--- src/rtl/mpmc12_req_sequencer.sv ---
// Request sequencer for the MPMC12 DRAM port. It walks one FIFO head through
// setup, command/data issue, read response collection and the optional
// read-modify-write ALU pass, then pops the head. A per-state dwell counter
// doubles as the PRESET / ALU_WAIT length counter and the hang watchdog.
module mpmc12_req_sequencer #(
    parameter int MAX_STRIPS = 8,
    parameter int ALU_LAT    = 4,
    parameter int PRESET_CYC = 3,
    parameter int TO_CYCLES  = 1024,
    localparam int SW        = $clog2(MAX_STRIPS) + 1
) (
    input  logic          clk,
    input  logic          rst,
    input  logic          calib_complete,
    input  logic          rst_busy,
    input  logic          fifo_empty,
    input  logic          fifo_v,
    input  logic          req_cyc,
    input  logic          req_we,
    input  logic          req_rmw,
    input  logic [SW-1:0] num_strips,
    input  logic          app_rdy,
    input  logic          app_wdf_rdy,
    input  logic          rd_data_valid,
    input  logic          rmw_hit,
    output logic [3:0]    state,
    output logic          app_en,
    output logic          app_wdf_wren,
    output logic          fifo_rd,
    output logic [SW-1:0] req_strip_cnt,
    output logic [SW-1:0] resp_strip_cnt,
    output logic          timeout,
    output logic          busy
);

    localparam int TW = $clog2(TO_CYCLES) + 1;
    localparam logic [TW-1:0] TO_LAST  = TW'(TO_CYCLES - 1);
    localparam logic [TW-1:0] PRE_LAST = TW'(PRESET_CYC - 1);
    localparam logic [TW-1:0] ALU_LAST = TW'(ALU_LAT - 1);

    typedef enum logic [3:0] {
        IDLE        = 4'd0,
        PRESET      = 4'd1,
        WRITE       = 4'd2,
        READ_CMD    = 4'd3,
        READ_WAIT   = 4'd4,
        ALU         = 4'd5,
        ALU_WAIT    = 4'd6,
        WRITE_TRAMP = 4'd7,
        DONE        = 4'd8
    } state_t;

    state_t          state_q;
    state_t          state_nxt;
    state_t          rd_target;
    logic [TW-1:0]   dwell_cnt;
    logic [SW-1:0]   n_eff;
    logic [SW-1:0]   resp_post;
    logic            last_req;
    logic            resp_inc;
    logic            issue;
    logic            to_hit;
    logic            cnt_clr;

    assign state = state_q;
    assign busy  = (state_q != IDLE);

    // Next-state and strip bookkeeping decode
    always_comb begin
        n_eff     = (num_strips == '0) ? SW'(1) : num_strips;
        last_req  = (req_strip_cnt == n_eff - SW'(1));
        // responses are accepted while commands are still going out
        resp_inc  = ((state_q == READ_CMD) || (state_q == READ_WAIT)) &&
                    rd_data_valid && (resp_strip_cnt < n_eff);
        resp_post = resp_strip_cnt + SW'(resp_inc);
        issue     = ((state_q == WRITE) && app_rdy && app_wdf_rdy) ||
                    ((state_q == READ_CMD) && app_rdy);
        rd_target = req_rmw ? ALU : DONE;
        // dwell counter saturates, so losing calibration defers the abort
        to_hit    = (state_q != IDLE) && (dwell_cnt == TO_LAST) && calib_complete;
        state_nxt = state_q;
        case (state_q)
            IDLE:        if (!fifo_empty && fifo_v && !rst_busy && calib_complete)
                             state_nxt = PRESET;
            PRESET:      if (dwell_cnt == PRE_LAST)
                             state_nxt = !req_cyc ? DONE : (req_we ? WRITE : READ_CMD);
            WRITE:       if (issue && last_req)
                             state_nxt = DONE;
            READ_CMD:    if (issue && last_req)
                             state_nxt = (resp_post == n_eff) ? rd_target : READ_WAIT;
            READ_WAIT:   if (resp_post == n_eff)
                             state_nxt = rd_target;
            ALU:         if (rmw_hit)
                             state_nxt = ALU_WAIT;
            ALU_WAIT:    if (dwell_cnt == ALU_LAST)
                             state_nxt = WRITE_TRAMP;
            WRITE_TRAMP: state_nxt = WRITE;
            DONE:        state_nxt = IDLE;
            default:     state_nxt = IDLE;
        endcase
        if (to_hit)
            state_nxt = DONE;
        cnt_clr = ((state_nxt == PRESET) && (state_q != PRESET)) ||
                  ((state_q == WRITE_TRAMP) && (state_nxt == WRITE));
    end

    // State, counters and next-state-decoded registered outputs
    always_ff @(posedge clk) begin
        if (rst) begin
            state_q        <= IDLE;
            dwell_cnt      <= '0;
            req_strip_cnt  <= '0;
            resp_strip_cnt <= '0;
            app_en         <= 1'b0;
            app_wdf_wren   <= 1'b0;
            fifo_rd        <= 1'b0;
            timeout        <= 1'b0;
        end else begin
            state_q <= state_nxt;
            if ((state_nxt != state_q) || (state_q == IDLE))
                dwell_cnt <= '0;
            else if (dwell_cnt != TO_LAST)
                dwell_cnt <= dwell_cnt + TW'(1);
            req_strip_cnt  <= cnt_clr ? '0 : req_strip_cnt + SW'(issue);
            resp_strip_cnt <= cnt_clr ? '0 : resp_post;
            app_en         <= (state_nxt == WRITE) || (state_nxt == READ_CMD);
            app_wdf_wren   <= (state_nxt == WRITE);
            fifo_rd        <= (state_nxt == DONE);
            timeout        <= to_hit;
        end
    end

endmodule

--- config.mk ---
export PLATFORM = asap7
export DESIGN_NAME = mpmc12_req_sequencer
export DESIGN_NICKNAME = d
export VERILOG_FILES = /design/src/rtl/mpmc12_req_sequencer.sv
export SDC_FILE = /design/constraint.sdc
export NUM_CORES = 1
export LEC_CHECK = 0
export ABC_AREA = 0
export BUFFER_PORTS_ARGS = -buffer_cell BUFx2_ASAP7_75t_R
export CAP_MARGIN = 10
export CORE_MARGIN = 2.5
export CORE_UTILIZATION = 39
export CORNER = TC
export DETAILED_ROUTE_END_ITERATION = 10
export GPL_TIMING_DRIVEN = 0
export SLEW_MARGIN = 0
export SYNTH_ARGS = -nofsm -noshare
export SYNTH_HDL_FRONTEND = slang
export SYNTH_SLANG_ARGS = --single-unit
--- constraint.sdc ---
# times in ps, capacitances in fF
create_clock -name clk -period 720 [get_ports clk]
set_clock_uncertainty 20 [all_clocks]
set_input_delay 180 -clock clk [delete_from_list [all_inputs] [get_ports clk]]
set_output_delay 180 -clock clk [all_outputs]
set_load 3 [all_outputs]
### Word-level counts from Yosys, hierarchy flattened

Index checks and enable logic that the tools add are counted.

* reductions and logical operators: 25
* order comparisons: 1
* mux-type cells: 14
* add/sub/neg operators: 4
* equal/unequal tests: 19

Operator list (number)
* $mux W4: 12
* $pmux W4 S8: 1
* $eq A11 B2 Y1 const B: 2
* $eq A4 B2 Y1 const B: 4
* $eq A4 B3 Y1 const B: 4
* $logic_and A1 B1 Y1: 13
* $add A11 B1 Y11 const B: 1
* $eq A11 B10 Y1 const B: 1
* $ne A11 B10 Y1 const B: 1
* $add A4 B1 Y4: 2
* $eq A4 B1 Y1 const B: 2
* $eq A4 B4 Y1: 2
* $logic_not A4 Y1: 2
* $logic_or A1 B1 Y1: 5
* $eq A4 B4 Y1 const B: 1
* $lt A4 B4 Y1: 1
* $ne A4 B1 Y1 const B: 1
* $ne A4 B4 Y1: 1
* $reduce_bool A4 Y1: 1
* $reduce_or A2 Y1: 2
* $sub A4 B1 Y4 const B: 1
* $logic_not A1 Y1: 2
* $mux W1: 1

* input bits: 17
* word-level logic and storage cells: 71
* flip-flop bits (word level): 27
* output and inout port bits: 17

### Depth between registers and ports, before layout

Gate-level depths: netlist of run 1.

* depth after elaboration: 14
* gate-level depth with buffers: 11
* depth with buffers taken out: 9

### Least setup slack after synthesis of run 1

Ideal clock, no wire load.

* path type: input to register
* from: input num_strips[2]
* to: register dwell_cnt[10]
* stages: 11
* setup time: 6.8 ps
* data required time: 693.2 ps
* path buffers: 2
* path slack: 195.3 ps
* arrival: 498.0 ps
* cell sequence: BUFx6f > OR3x1 > AO221x1 > AOI221x1 > XNOR2x1 > AO32x1 > AOI211x1 > OA21x2 > OA221x2 > BUFx6f > OA211x2

* longest elaborated chain between the ends: 13
* elaborated cells between the ends (all ways): 18
* those cells by class: add/sub: 2; order compare: 1; eq/ne: 3; mux: 7; reduce/logical: 5

Ends and longest elaborated chain
* from (decl): line 21 `input logic [SW-1:0] num_strips,`
* $logic_not A4 Y1: line 70 `n_eff = (num_strips == '0) ? SW'(1) : num_strips;`
* $mux W4 *: line 70
* $lt A4 B4 Y1: line 74 `rd_data_valid && (resp_strip_cnt < n_eff);`
* $logic_and A1 B1 Y1: line 74
* $add A4 B1 Y4: line 75 `resp_post = resp_strip_cnt + SW'(resp_inc);`
* $eq A4 B4 Y1: line 90, 91
* $mux W4: line 90 `state_nxt = (resp_post == n_eff) ? rd_target : READ_WAIT;`
* $mux W4: line 89 `READ_CMD: if (issue && last_req)`
* $pmux W4 S8 *: line 82 `case (state_q)`
* $mux W4 *: line 101 `if (to_hit)`
* $ne A4 B4 Y1 *: line 120 `if ((state_nxt != state_q) || (state_q == IDLE))`
* $logic_or A1 B1 Y1 *: line 120
* $reduce_or A2 Y1 (no source line) *
* to (signal assigned): line 123 `dwell_cnt <= dwell_cnt + TW'(1);`
* to (decl): line 56 `logic [TW-1:0] dwell_cnt;`

Mark *: on every way between the ends. The rest lies on a longest branch, timed or not.
A chain may end at the register's enable or synchronous reset.

### Worst setup path after layout of run 1

* from: input num_strips[1]
* to: register dwell_cnt[10]

The elaborated chain is that of the path after synthesis.

==> flow_metrics.tcl, run 1 <==
set metrics [dict create \
    outcome "finished clean" \
    chipHeight_microns 13.37 \
    m3_length_microns 257 \
    r2r_slack_ps 277 \
    n_fill_cell 405 \
    post-cts-setup-buffers 0 \
    crit_path_leading_delay_family "compound AO/OA/AOI/OAI gates" \
    setup_tns_ps 0 \
    initial_utilization_pct 40.56 \
    num_vias 1966 \
    min_delay_path_depth 2 \
    critical_path.startpoint_type "input pin" \
    timing.critical_path.to_type "flip-flop" \
    slowest_stage_delay_on_critical_path_ps 44 \
    fraction_of_registers_with_async_set_reset_pct 0 \
    syn_avg_cell_area_sq_um 0.1214 \
    cp_max_fo 10 \
    tritoncts.num_buffers 3 \
    pin_count 34 \
    setup.worst_path.start "num_strips[1]" \
    cellLeakagePower_nw 30.60 \
    yosys_warning_count 1 \
    worstSkewPairLatency_ps 53 \
    power-per-cell-area_mw_per_mm2 2281 \
    grt_max_degree 15 \
    final_cell_mix "BUFx2, INVx1, DFFHQNx1, OR3x1, AND3x1" \
    synth_top_flop_cell "DFFHQNx1" \
    final_core_utilization_pct 46.90 \
    placementRows 30 \
    post_synth_num_cell_types 38 \
    timing.final.setup_violations 0 \
    cts_tree "built" \
    post_route_cells_drive_above_1_share_pct 37.45 \
    route.detailed.wl_per_inst_microns 1.687 \
    timing_hold_violations_final 0 \
    depth_of_the_critical_timing_path_with_buffers_and_inverters_included 12 \
    synth_seq_cells 26 \
    cts-resized-gates 0 \
    grt_pass1_vias 1951 \
    vdd_drop_max_uv 1007 \
    rr_worst_depth 10 \
    report.final.slew_viol_count 0 \
    m2Wirelength_microns 219 \
    m4RoutedLength_microns 25 \
    rsz0062_at_grt "false" \
    worst_ep_arrival_time_ps 544 \
    synth_nets 242 \
    worst-setup-path-type "input pin to flip-flop" \
    postSynthCellCount 225 \
    die_x_microns 13.37 \
    clkTransAtPathRegs_ps 45 \
    globalplace.congestion 0.5577 \
    design.core.area_sq_um 67.36 \
    slew-limit-headroom_pct 73.30 \
    worst_path_max_delay_cell "AO32x1" \
    grtUsageTotal_pct 3.714 \
    timing.max_cap.violations 0 \
    timing.critical_path.mode_cell "BUFx2" \
    floorplan.die_area_sq_um 178.8 \
    dpl.hpwl_microns 452.2 \
    root_buffer "BUFx2" \
    max_clock_freq_mhz 1960 \
    cp_data_required_time_ps 754 \
    via_per_inst 6.163 \
    worst-slew-pin-transition_ps 85.44 \
    cell_area_after_synthesis_sq_um 27.32 \
    synth_seq_area_share_pct 27.75 \
    clk_path_buf_depth 2 \
    port-buffer-count 30 \
    antenna_cells_inserted 0 \
    clock_sink_count 26 \
    first_pass_grt_wire_length_microns 889 \
    commonest_non_fill_non_tap_cell_in_the_layout "BUFx2" \
    final_antenna_net_count 0 \
    dr.max_layer_used "M5" \
    r2r-start "state[2]" \
    timing.critical_path.buf_inv 3 \
    hp-class "flip-flop to flip-flop" \
    post_cts_hold_buffer_count 0 \
    drc 0 \
    layout_min_cycle_time_ps 510.2 \
    nNetsFinal 277 \
    critPathCapture "dwell_cnt[10]" \
    drt_first_iter_violations 29 \
    rr_endpoint "dwell_cnt[10]" \
    drtPass1Iterations 3 \
    layout-area-overhead-vs-synth_pct 15.63 \
    detail_route.wirelength_microns 538 \
    crit_path_cell_trace "BUFx2 -> BUFx2 -> NAND2x1 -> AO31x2 -> AO211x2 -> NOR2x1 -> AO32x1 -> AOI211x1 -> NOR3x1 -> OA221x2 -> BUFx6f -> OA211x2" \
    fin_crit_sh_pct 70.86 \
    gr-total-overflow 0 \
    cts_htree_levels 1 \
]
## cell families after synthesis
kind of cell | share of synthesized area [%]
AND/OR/NAND/NOR | 32.92
flip-flops | 27.75
buffers and inverters | 9.018
AO/OA/AOI/OAI | 22.57
XOR/XNOR | 7.737
## layer usage
metal / track usage, % / vias to the layer above
M1: - / 835
M2: 7.730 / 1042
M3: 7.497 / 61
M4: 1.325 / 28
M5: 1.440 / 0
M6: 0 / 0
M7: 0 / -
## synth_stat cells (all sizes together) (3+ instances only)
master  instances  area share (%)
NOR3            3             1.8
OR2             5             1.8
NOR2            7             2.2
BUF            10             3.8
AND2           15             4.8
XOR2            6             3.6
INV            32             5.2
AND3           16             5.1
NAND3           3             1.8
NAND2          15             4.8
AO21           11             3.5
OR3            18             5.8
XNOR2           7             4.2
DFFHQN         26              28
OAI21           8             3.4
AOI21           6             2.6
OA21            9             3.4
OA211           5             2.1
OR4             6             2.3
## worst min-delay path: stages (launching register included)
cell and delay, ps:
DFFHQNx1 64, NAND2x1 11, AND3x1 16
## cell type report
type	instances	area (sq um)	area share, %
sequential	26	7.582	24.00
multi-input combinational	157	17.28	54.68
tap	60	1.750	5.538
buffer	10	1.050	3.323
clock buffer	4	0.3353	1.061
inverter	32	1.414	4.476
timing repair buffer	30	2.187	6.922
## per-stage QoR
| stage | std cells | setup slack, ps | hold WS, ps | power [mW] | instance area (sq um) |
|---|---|---|---|---|---|
| floorplan | 225 | 195.3 | 46.41 | 0.05148 | 27.32 |
| global placement | 315 | 152.2 | 49.82 | 0.05380 | 31.26 |
| detailed placement | 315 | 150.4 | 49.99 | 0.05383 | 31.26 |
| CTS | 319 | 212.4 | 48.96 | 0.07252 | 31.59 |
| global route | 319 | 202.0 | 51.53 | 0.07429 | 31.59 |
| finish | 319 | 209.8 | 48.59 | 0.07208 | 31.59 |
## power breakdown
part / internal [mW] / switching [mW] / leakage (nW)
sequential: 0.0424 / 0.000101 / 5.69
combinational: 0.00438 / 0.00483 / 24.6
clock: 0.00686 / 0.0135 / 0.341
total: 0.0537 / 0.0184 / 30.6
## worst min path at each step
stage | startpoint | endpoint | slack [ps]
global placement | req_strip_cnt[3] | req_strip_cnt[3] | 50
CTS | dwell_cnt[3] | dwell_cnt[3] | 49
global route | dwell_cnt[3] | dwell_cnt[3] | 52
finish | dwell_cnt[3] | dwell_cnt[3] | 49
detailed placement | dwell_cnt[3] | dwell_cnt[3] | 50
floorplan | dwell_cnt[3] | dwell_cnt[3] | 46
## registers in the layout (all words and copies together), names as in the netlist
name	count
state	3
dwell_cnt	11
app_en	1
timeout	1
app_wdf_wren	1
req_strip_cnt	4
resp_strip_cnt	4
fifo_rd	1
No activity file was read; power rests on OpenSTA's default activity.
==> run 2, diff against run 1 <==
clock period = 440 ps   (was 720 ps; I/O delays follow)
==> run 2 against run 1 <==
  * Sequential share of layout area shrank 0.44 points
  * Sequential cell count unchanged
  * Die area stayed put
  * Cell count rose by 1.6%
  * Sequential power grew 64%
  * Combinational power up 72%
  * Critical path depth unchanged
  * Final area up 2.1%
  * Via count up 0.56%
  * Wire length is 2.0% higher
  * Worst hold slack got worse by 0.74 ps
  * Power increased by 58%
==> flow_metrics.tcl, run 2 (synthesized netlist as in run 1, its figures left out) <==
set metrics [dict create \
    outcome "finished clean" \
    cts_htree_levels 1 \
    setup.worst_path.start "num_strips[1]" \
    antenna_cells_inserted 0 \
    fin_crit_sh_pct 98.37 \
    critical_path.startpoint_type "input pin" \
    power-per-cell-area_mw_per_mm2 3530 \
    cp_max_fo 10 \
    first_pass_grt_wire_length_microns 882 \
    chipHeight_microns 13.37 \
    r2r_slack_ps 12 \
    timing.final.setup_violations 0 \
    timing.max_cap.violations 0 \
    cts_tree "built" \
    drt_first_iter_violations 73 \
    design.core.area_sq_um 67.36 \
    detail_route.wirelength_microns 549 \
    root_buffer "BUFx2" \
    r2r-start "fifo_rd" \
    pin_count 34 \
    grt_pass1_vias 1885 \
    port-buffer-count 30 \
    route.detailed.wl_per_inst_microns 1.694 \
    report.final.slew_viol_count 0 \
    timing_hold_violations_final 0 \
    rr_worst_depth 11 \
    nNetsFinal 283 \
    grtUsageTotal_pct 3.740 \
    clkTransAtPathRegs_ps 46 \
    timing.critical_path.to_type "flip-flop" \
    vdd_drop_max_uv 1509 \
    registers.top_by_ff_count "dwell_cnt" \
    worst-slew-pin-transition_ps 64.61 \
    clock_sink_count 26 \
    p_sw_share_pct 25.86 \
    grt_max_degree 14 \
    dp_slack_ps -52.30 \
    commonest_non_fill_non_tap_cell_in_the_layout "BUFx2" \
    clk_path_buf_depth 2 \
    post_route_cells_drive_above_1_share_pct 39.39 \
    timing.hold.ws_ps 47.84 \
    cellLeakagePower_nw 32.16 \
    rr_endpoint "dwell_cnt[10]" \
    via_per_inst 6.102 \
    num_vias 1977 \
    clockPowerShare_pct 24.9 \
    worstSkewPairLatency_ps 52 \
    worst_ep_arrival_time_ps 465 \
    largestRegisters "dwell_cnt (11), req_strip_cnt (4), resp_strip_cnt (4)" \
    largest_reg_flops 11 \
    pwr-share-comb_pct 14.0 \
    max_clock_freq_mhz 2310 \
    power.net_switching_mw 0.02944 \
    die_x_microns 13.37 \
    floorplan.die_area_sq_um 178.8 \
    hp-class "flip-flop to flip-flop" \
    critPathCapture "dwell_cnt[10]" \
    post_cts_hold_buffer_count 0 \
    gr-total-overflow 0 \
    drc 0 \
    final_cell_mix "BUFx2, INVx1, DFFHQNx1, OR3x1, AND3x1" \
    n_fill_cell 372 \
    dpl.hpwl_microns 457.7 \
    final_antenna_net_count 0 \
    worst_setup_slack_final_ps 7.180 \
    cp_data_required_time_ps 472 \
    layout-area-overhead-vs-synth_pct 18.04 \
    slew-limit-headroom_pct 79.81 \
    drtPass1Iterations 5 \
    placementRows 30 \
    intPower_mw 0.08438 \
    worst-setup-path-type "input pin to flip-flop" \
    globalplace.congestion 0.5335 \
    tritoncts.num_buffers 3 \
    initial_utilization_pct 40.56 \
    layout_min_cycle_time_ps 432.8 \
    share_seq_of_total_power_pct 61.1 \
]
-- run 2: final cells by class --
cell class	count	area [sq um]	share of cell area [%]
sequential	26	7.596	23.55
timing repair buffer	36	2.712	8.409
buffer	10	1.225	3.797
tap	60	1.750	5.425
clock buffer	3	0.2187	0.6781
inverter	32	1.414	4.385
multi-input combinational	157	17.34	53.75
-- run 2: worst min-delay path by stage --
stage | from | end | slack [ps] | cells past startpoint
after floorplan | dwell_cnt[3] | dwell_cnt[3] | 46 | 2
after global placement | req_strip_cnt[3] | req_strip_cnt[3] | 49 | 2
after detailed placement | dwell_cnt[3] | dwell_cnt[3] | 49 | 2
after CTS | dwell_cnt[3] | dwell_cnt[3] | 48 | 2
after global routing | req_strip_cnt[3] | req_strip_cnt[3] | 51 | 2
final | dwell_cnt[3] | dwell_cnt[3] | 48 | 2
-- run 2: worst max-delay path, stage by stage --
cell      delay [ps]
BUFx2             17
BUFx2             36
INVx1             16
AO221x1           34
AOI221x1          25
XNOR2x1           26
AO32x1            33
AOI211x1          36
OA21x2            34
OA221x2           35
BUFx6f            23
OA211x2           36
-- run 2: per-stage QoR --
stage                     cells  area [sq um]  utilization (%)  TNS, ps  total power, mW
after global routing        324         32.25            47.88  -0.5315           0.1171
after CTS                   318         31.59            46.90        0           0.1139
after detailed placement    315         31.38            46.58   -595.9          0.08840
final                       324         32.25            47.88        0           0.1139
after floorplan             225         27.44                -   -20.74          0.08452
after global placement      315         31.38            46.58   -554.0          0.08835
-- run 2: layer usage --
metal  routed length, microns  vias to the layer above  GRT usage, %
M3                        273                       67         7.783
M1                          -                      847             -
M5                         36                        0         1.665
M6                          0                        0             0
M4                         27                       30         1.016
M7                          0                        -             0
M2                        212                     1033         7.607
-- run 2: repair_timing --
item | CTS | global route
setup endpoints to repair | 0 | 3
setup buffers | 0 | 6
gates resized for setup | 0 | 3
-- run 2: power groups by stage --
stage               clock (mW)  combinational, mW  sequential (mW)
CTS                     0.0288             0.0156           0.0696
detailed placement           0             0.0155           0.0729
global route            0.0309             0.0167           0.0696
global placement             0             0.0155           0.0729
finish                  0.0284             0.0159           0.0696
floorplan                    0             0.0117           0.0728
==> run 3, diff against run 2 <==
CORE_UTILIZATION = 52   (was 39)
PLACE_DENSITY = 0.78   (was not set)
==> run 3 against run 2 <==
  * Sequential power barely moved
  * Critical path depth did not move
  * Utilization rose by 15 points
  * Wire length fell by 3.8%
  * Clock power grew 18%
  * Setup slack better by 5.2 ps
  * Power is 4.2% higher
  * Worst hold slack improved by 1.6 ps
  * Final area decreased by 1.6%
  * Critical path type unchanged
  * Highest routed layer unchanged
==> flow_metrics.tcl, run 3 (synthesized netlist as in run 1, its figures left out) <==
set metrics [dict create \
    post_route_cells_drive_above_1_share_pct 38.31 \
    vdd_drop_max_uv 1510 \
    critical_path.startpoint_type "input pin" \
    commonest_non_fill_non_tap_cell_in_the_layout "BUFx2" \
    gr-total-overflow 0 \
    dpl.hpwl_microns 441.1 \
    cts_htree_levels 1 \
    grt_pass1_vias 1845 \
    worst_setup_slack_final_ps 12.37 \
    final_antenna_net_count 0 \
    first_pass_grt_wire_length_microns 841 \
    die_x_microns 12.25 \
    timing.critical_path.buf_inv 4 \
    route.detailed.wl_per_inst_microns 1.687 \
    placementRows 26 \
    clock_sink_count 26 \
    tritoncts.num_buffers 3 \
    nNetsFinal 279 \
    grt_max_degree 15 \
    root_buffer "BUFx2" \
    antenna_cells_inserted 0 \
    crit_path_cell_trace "BUFx2 -> BUFx2 -> INVx1 -> AO221x1 -> AOI221x1 -> XNOR2x1 -> AO32x1 -> AOI211x1 -> OA21x2 -> OA221x2 -> BUFx6f -> OA211x2" \
    registers.top_by_ff_count "dwell_cnt" \
    drt_first_iter_violations 54 \
    design.core.area_sq_um 50.42 \
    setup_tns_ps 0 \
    layout_min_cycle_time_ps 427.6 \
    cellLeakagePower_nw 31.46 \
    pin_count 34 \
    rsz0062_at_grt "false" \
    power-per-cell-area_mw_per_mm2 3738 \
    cell_count_final_fillers_out 313 \
    cp_data_required_time_ps 473 \
    crit_path_leading_delay_family "compound AO/OA/AOI/OAI gates" \
    largestRegisters "dwell_cnt (11), req_strip_cnt (4), resp_strip_cnt (4)" \
    final_cell_mix "BUFx2, INVx1, DFFHQNx1, OR3x1, AND3x1" \
    worst_path_max_delay_cell "OA21x2" \
    report.final.slew_viol_count 0 \
    dp_slack_ps -50.27 \
    via_per_inst 6.479 \
    cts_tree "built" \
    timing.hold.ws_ps 49.42 \
    worstSkewPairLatency_ps 54 \
    postPlaceCellArea_sq_um 31.14 \
    timing.critical_path.mode_cell "BUFx2" \
    place.detailed.instances 307 \
    total_power_mw 0.1186 \
    port-buffer-count 30 \
    postLayoutCellArea_sq_um 31.73 \
    hp-class "flip-flop to flip-flop" \
    slew-limit-headroom_pct 81.29 \
    initial_utilization_pct 54.19 \
    timing.final.setup_violations 0 \
    detail_route.wirelength_microns 528 \
    clkTransAtPathRegs_ps 45 \
    worst_ep_arrival_time_ps 461 \
    clk_path_buf_depth 2 \
    slowest_stage_delay_on_critical_path_ps 36 \
    drtPass1Iterations 2 \
    max_clock_freq_mhz 2338 \
    m2Wirelength_microns 207 \
    m4RoutedLength_microns 34 \
    drc 0 \
    fin_crit_sh_pct 97.19 \
    layout-area-overhead-vs-synth_pct 16.11 \
    cp_max_fo 10 \
    m3_length_microns 249 \
    grtUsageTotal_pct 4.251 \
    globalplace.congestion 0.5298 \
    outcome "finished clean" \
    timing.max_cap.violations 0 \
    largest_reg_flops 11 \
    post_cts_hold_buffer_count 0 \
    chipHeight_microns 12.25 \
    final_core_utilization_pct 62.93 \
    floorplan.die_area_sq_um 150.0 \
    worst-setup-path-type "input pin to flip-flop" \
    timing_hold_violations_final 0 \
    num_vias 2028 \
    worst-slew-pin-transition_ps 59.88 \
    timing.critical_path.to_type "flip-flop" \
]
[run 3: cell types whose count changed in the layout (fill, tap and decap cells not counted)]
cell     previous run  this run
BUFx3               7         3
BUFx4f              0         1
NAND2x1            14        15
NAND2x2             1         0
[run 3: final timing paths]
path,slack [ps],endpoint,cells past startpoint,start
max,12,dwell_cnt[10],12,num_strips[1]
min,49,req_strip_cnt[3],2,req_strip_cnt[3]
max reg2reg,12,dwell_cnt[10],11,fifo_rd
min reg2reg,49,req_strip_cnt[3],2,req_strip_cnt[3]
[run 3: routing by layer]
metal	up-vias	global-route usage, %	part of all wire (%)
M1	839	-	-
M2	1073	9.123	39
M3	87	8.327	47
M4	29	1.171	6.4
M5	0	1.984	6.6
M6	0	0	0
M7	-	0	0
[run 3: cell type report]
class	count	area (sq um)
Clock buffer	4	0.3353
Tap cell	52	1.516
Sequential cell	26	7.596
Fill cell	311	18.69
Timing Repair Buffer	32	2.362
Multi-Input combinational cell	157	17.28
Buffer	10	1.225
Inverter	32	1.414
[run 3: what timing repair did]
item	CTS	global route
gates resized for setup	0	2
setup buffers	0	2
setup endpoints to repair	0	2
[run 3: worst register-to-register path, stage delays in order (launching register included)]
cell and delay (ps):
DFFHQNx1 63, BUFx6f 24, NAND2x1 16, OR3x2 47, AO211x2 36, NOR2x1 21, AO32x1 35, AOI211x1 36
OA21x2 37, OA221x2 35, BUFx6f 23, OA211x2 37
[run 3: report_power, final]
group,switching [mW],internal (mW)
clock network,0.0223,0.0112
logic,0.00793,0.00753
registers,0.000157,0.0694
total,0.0304,0.0882
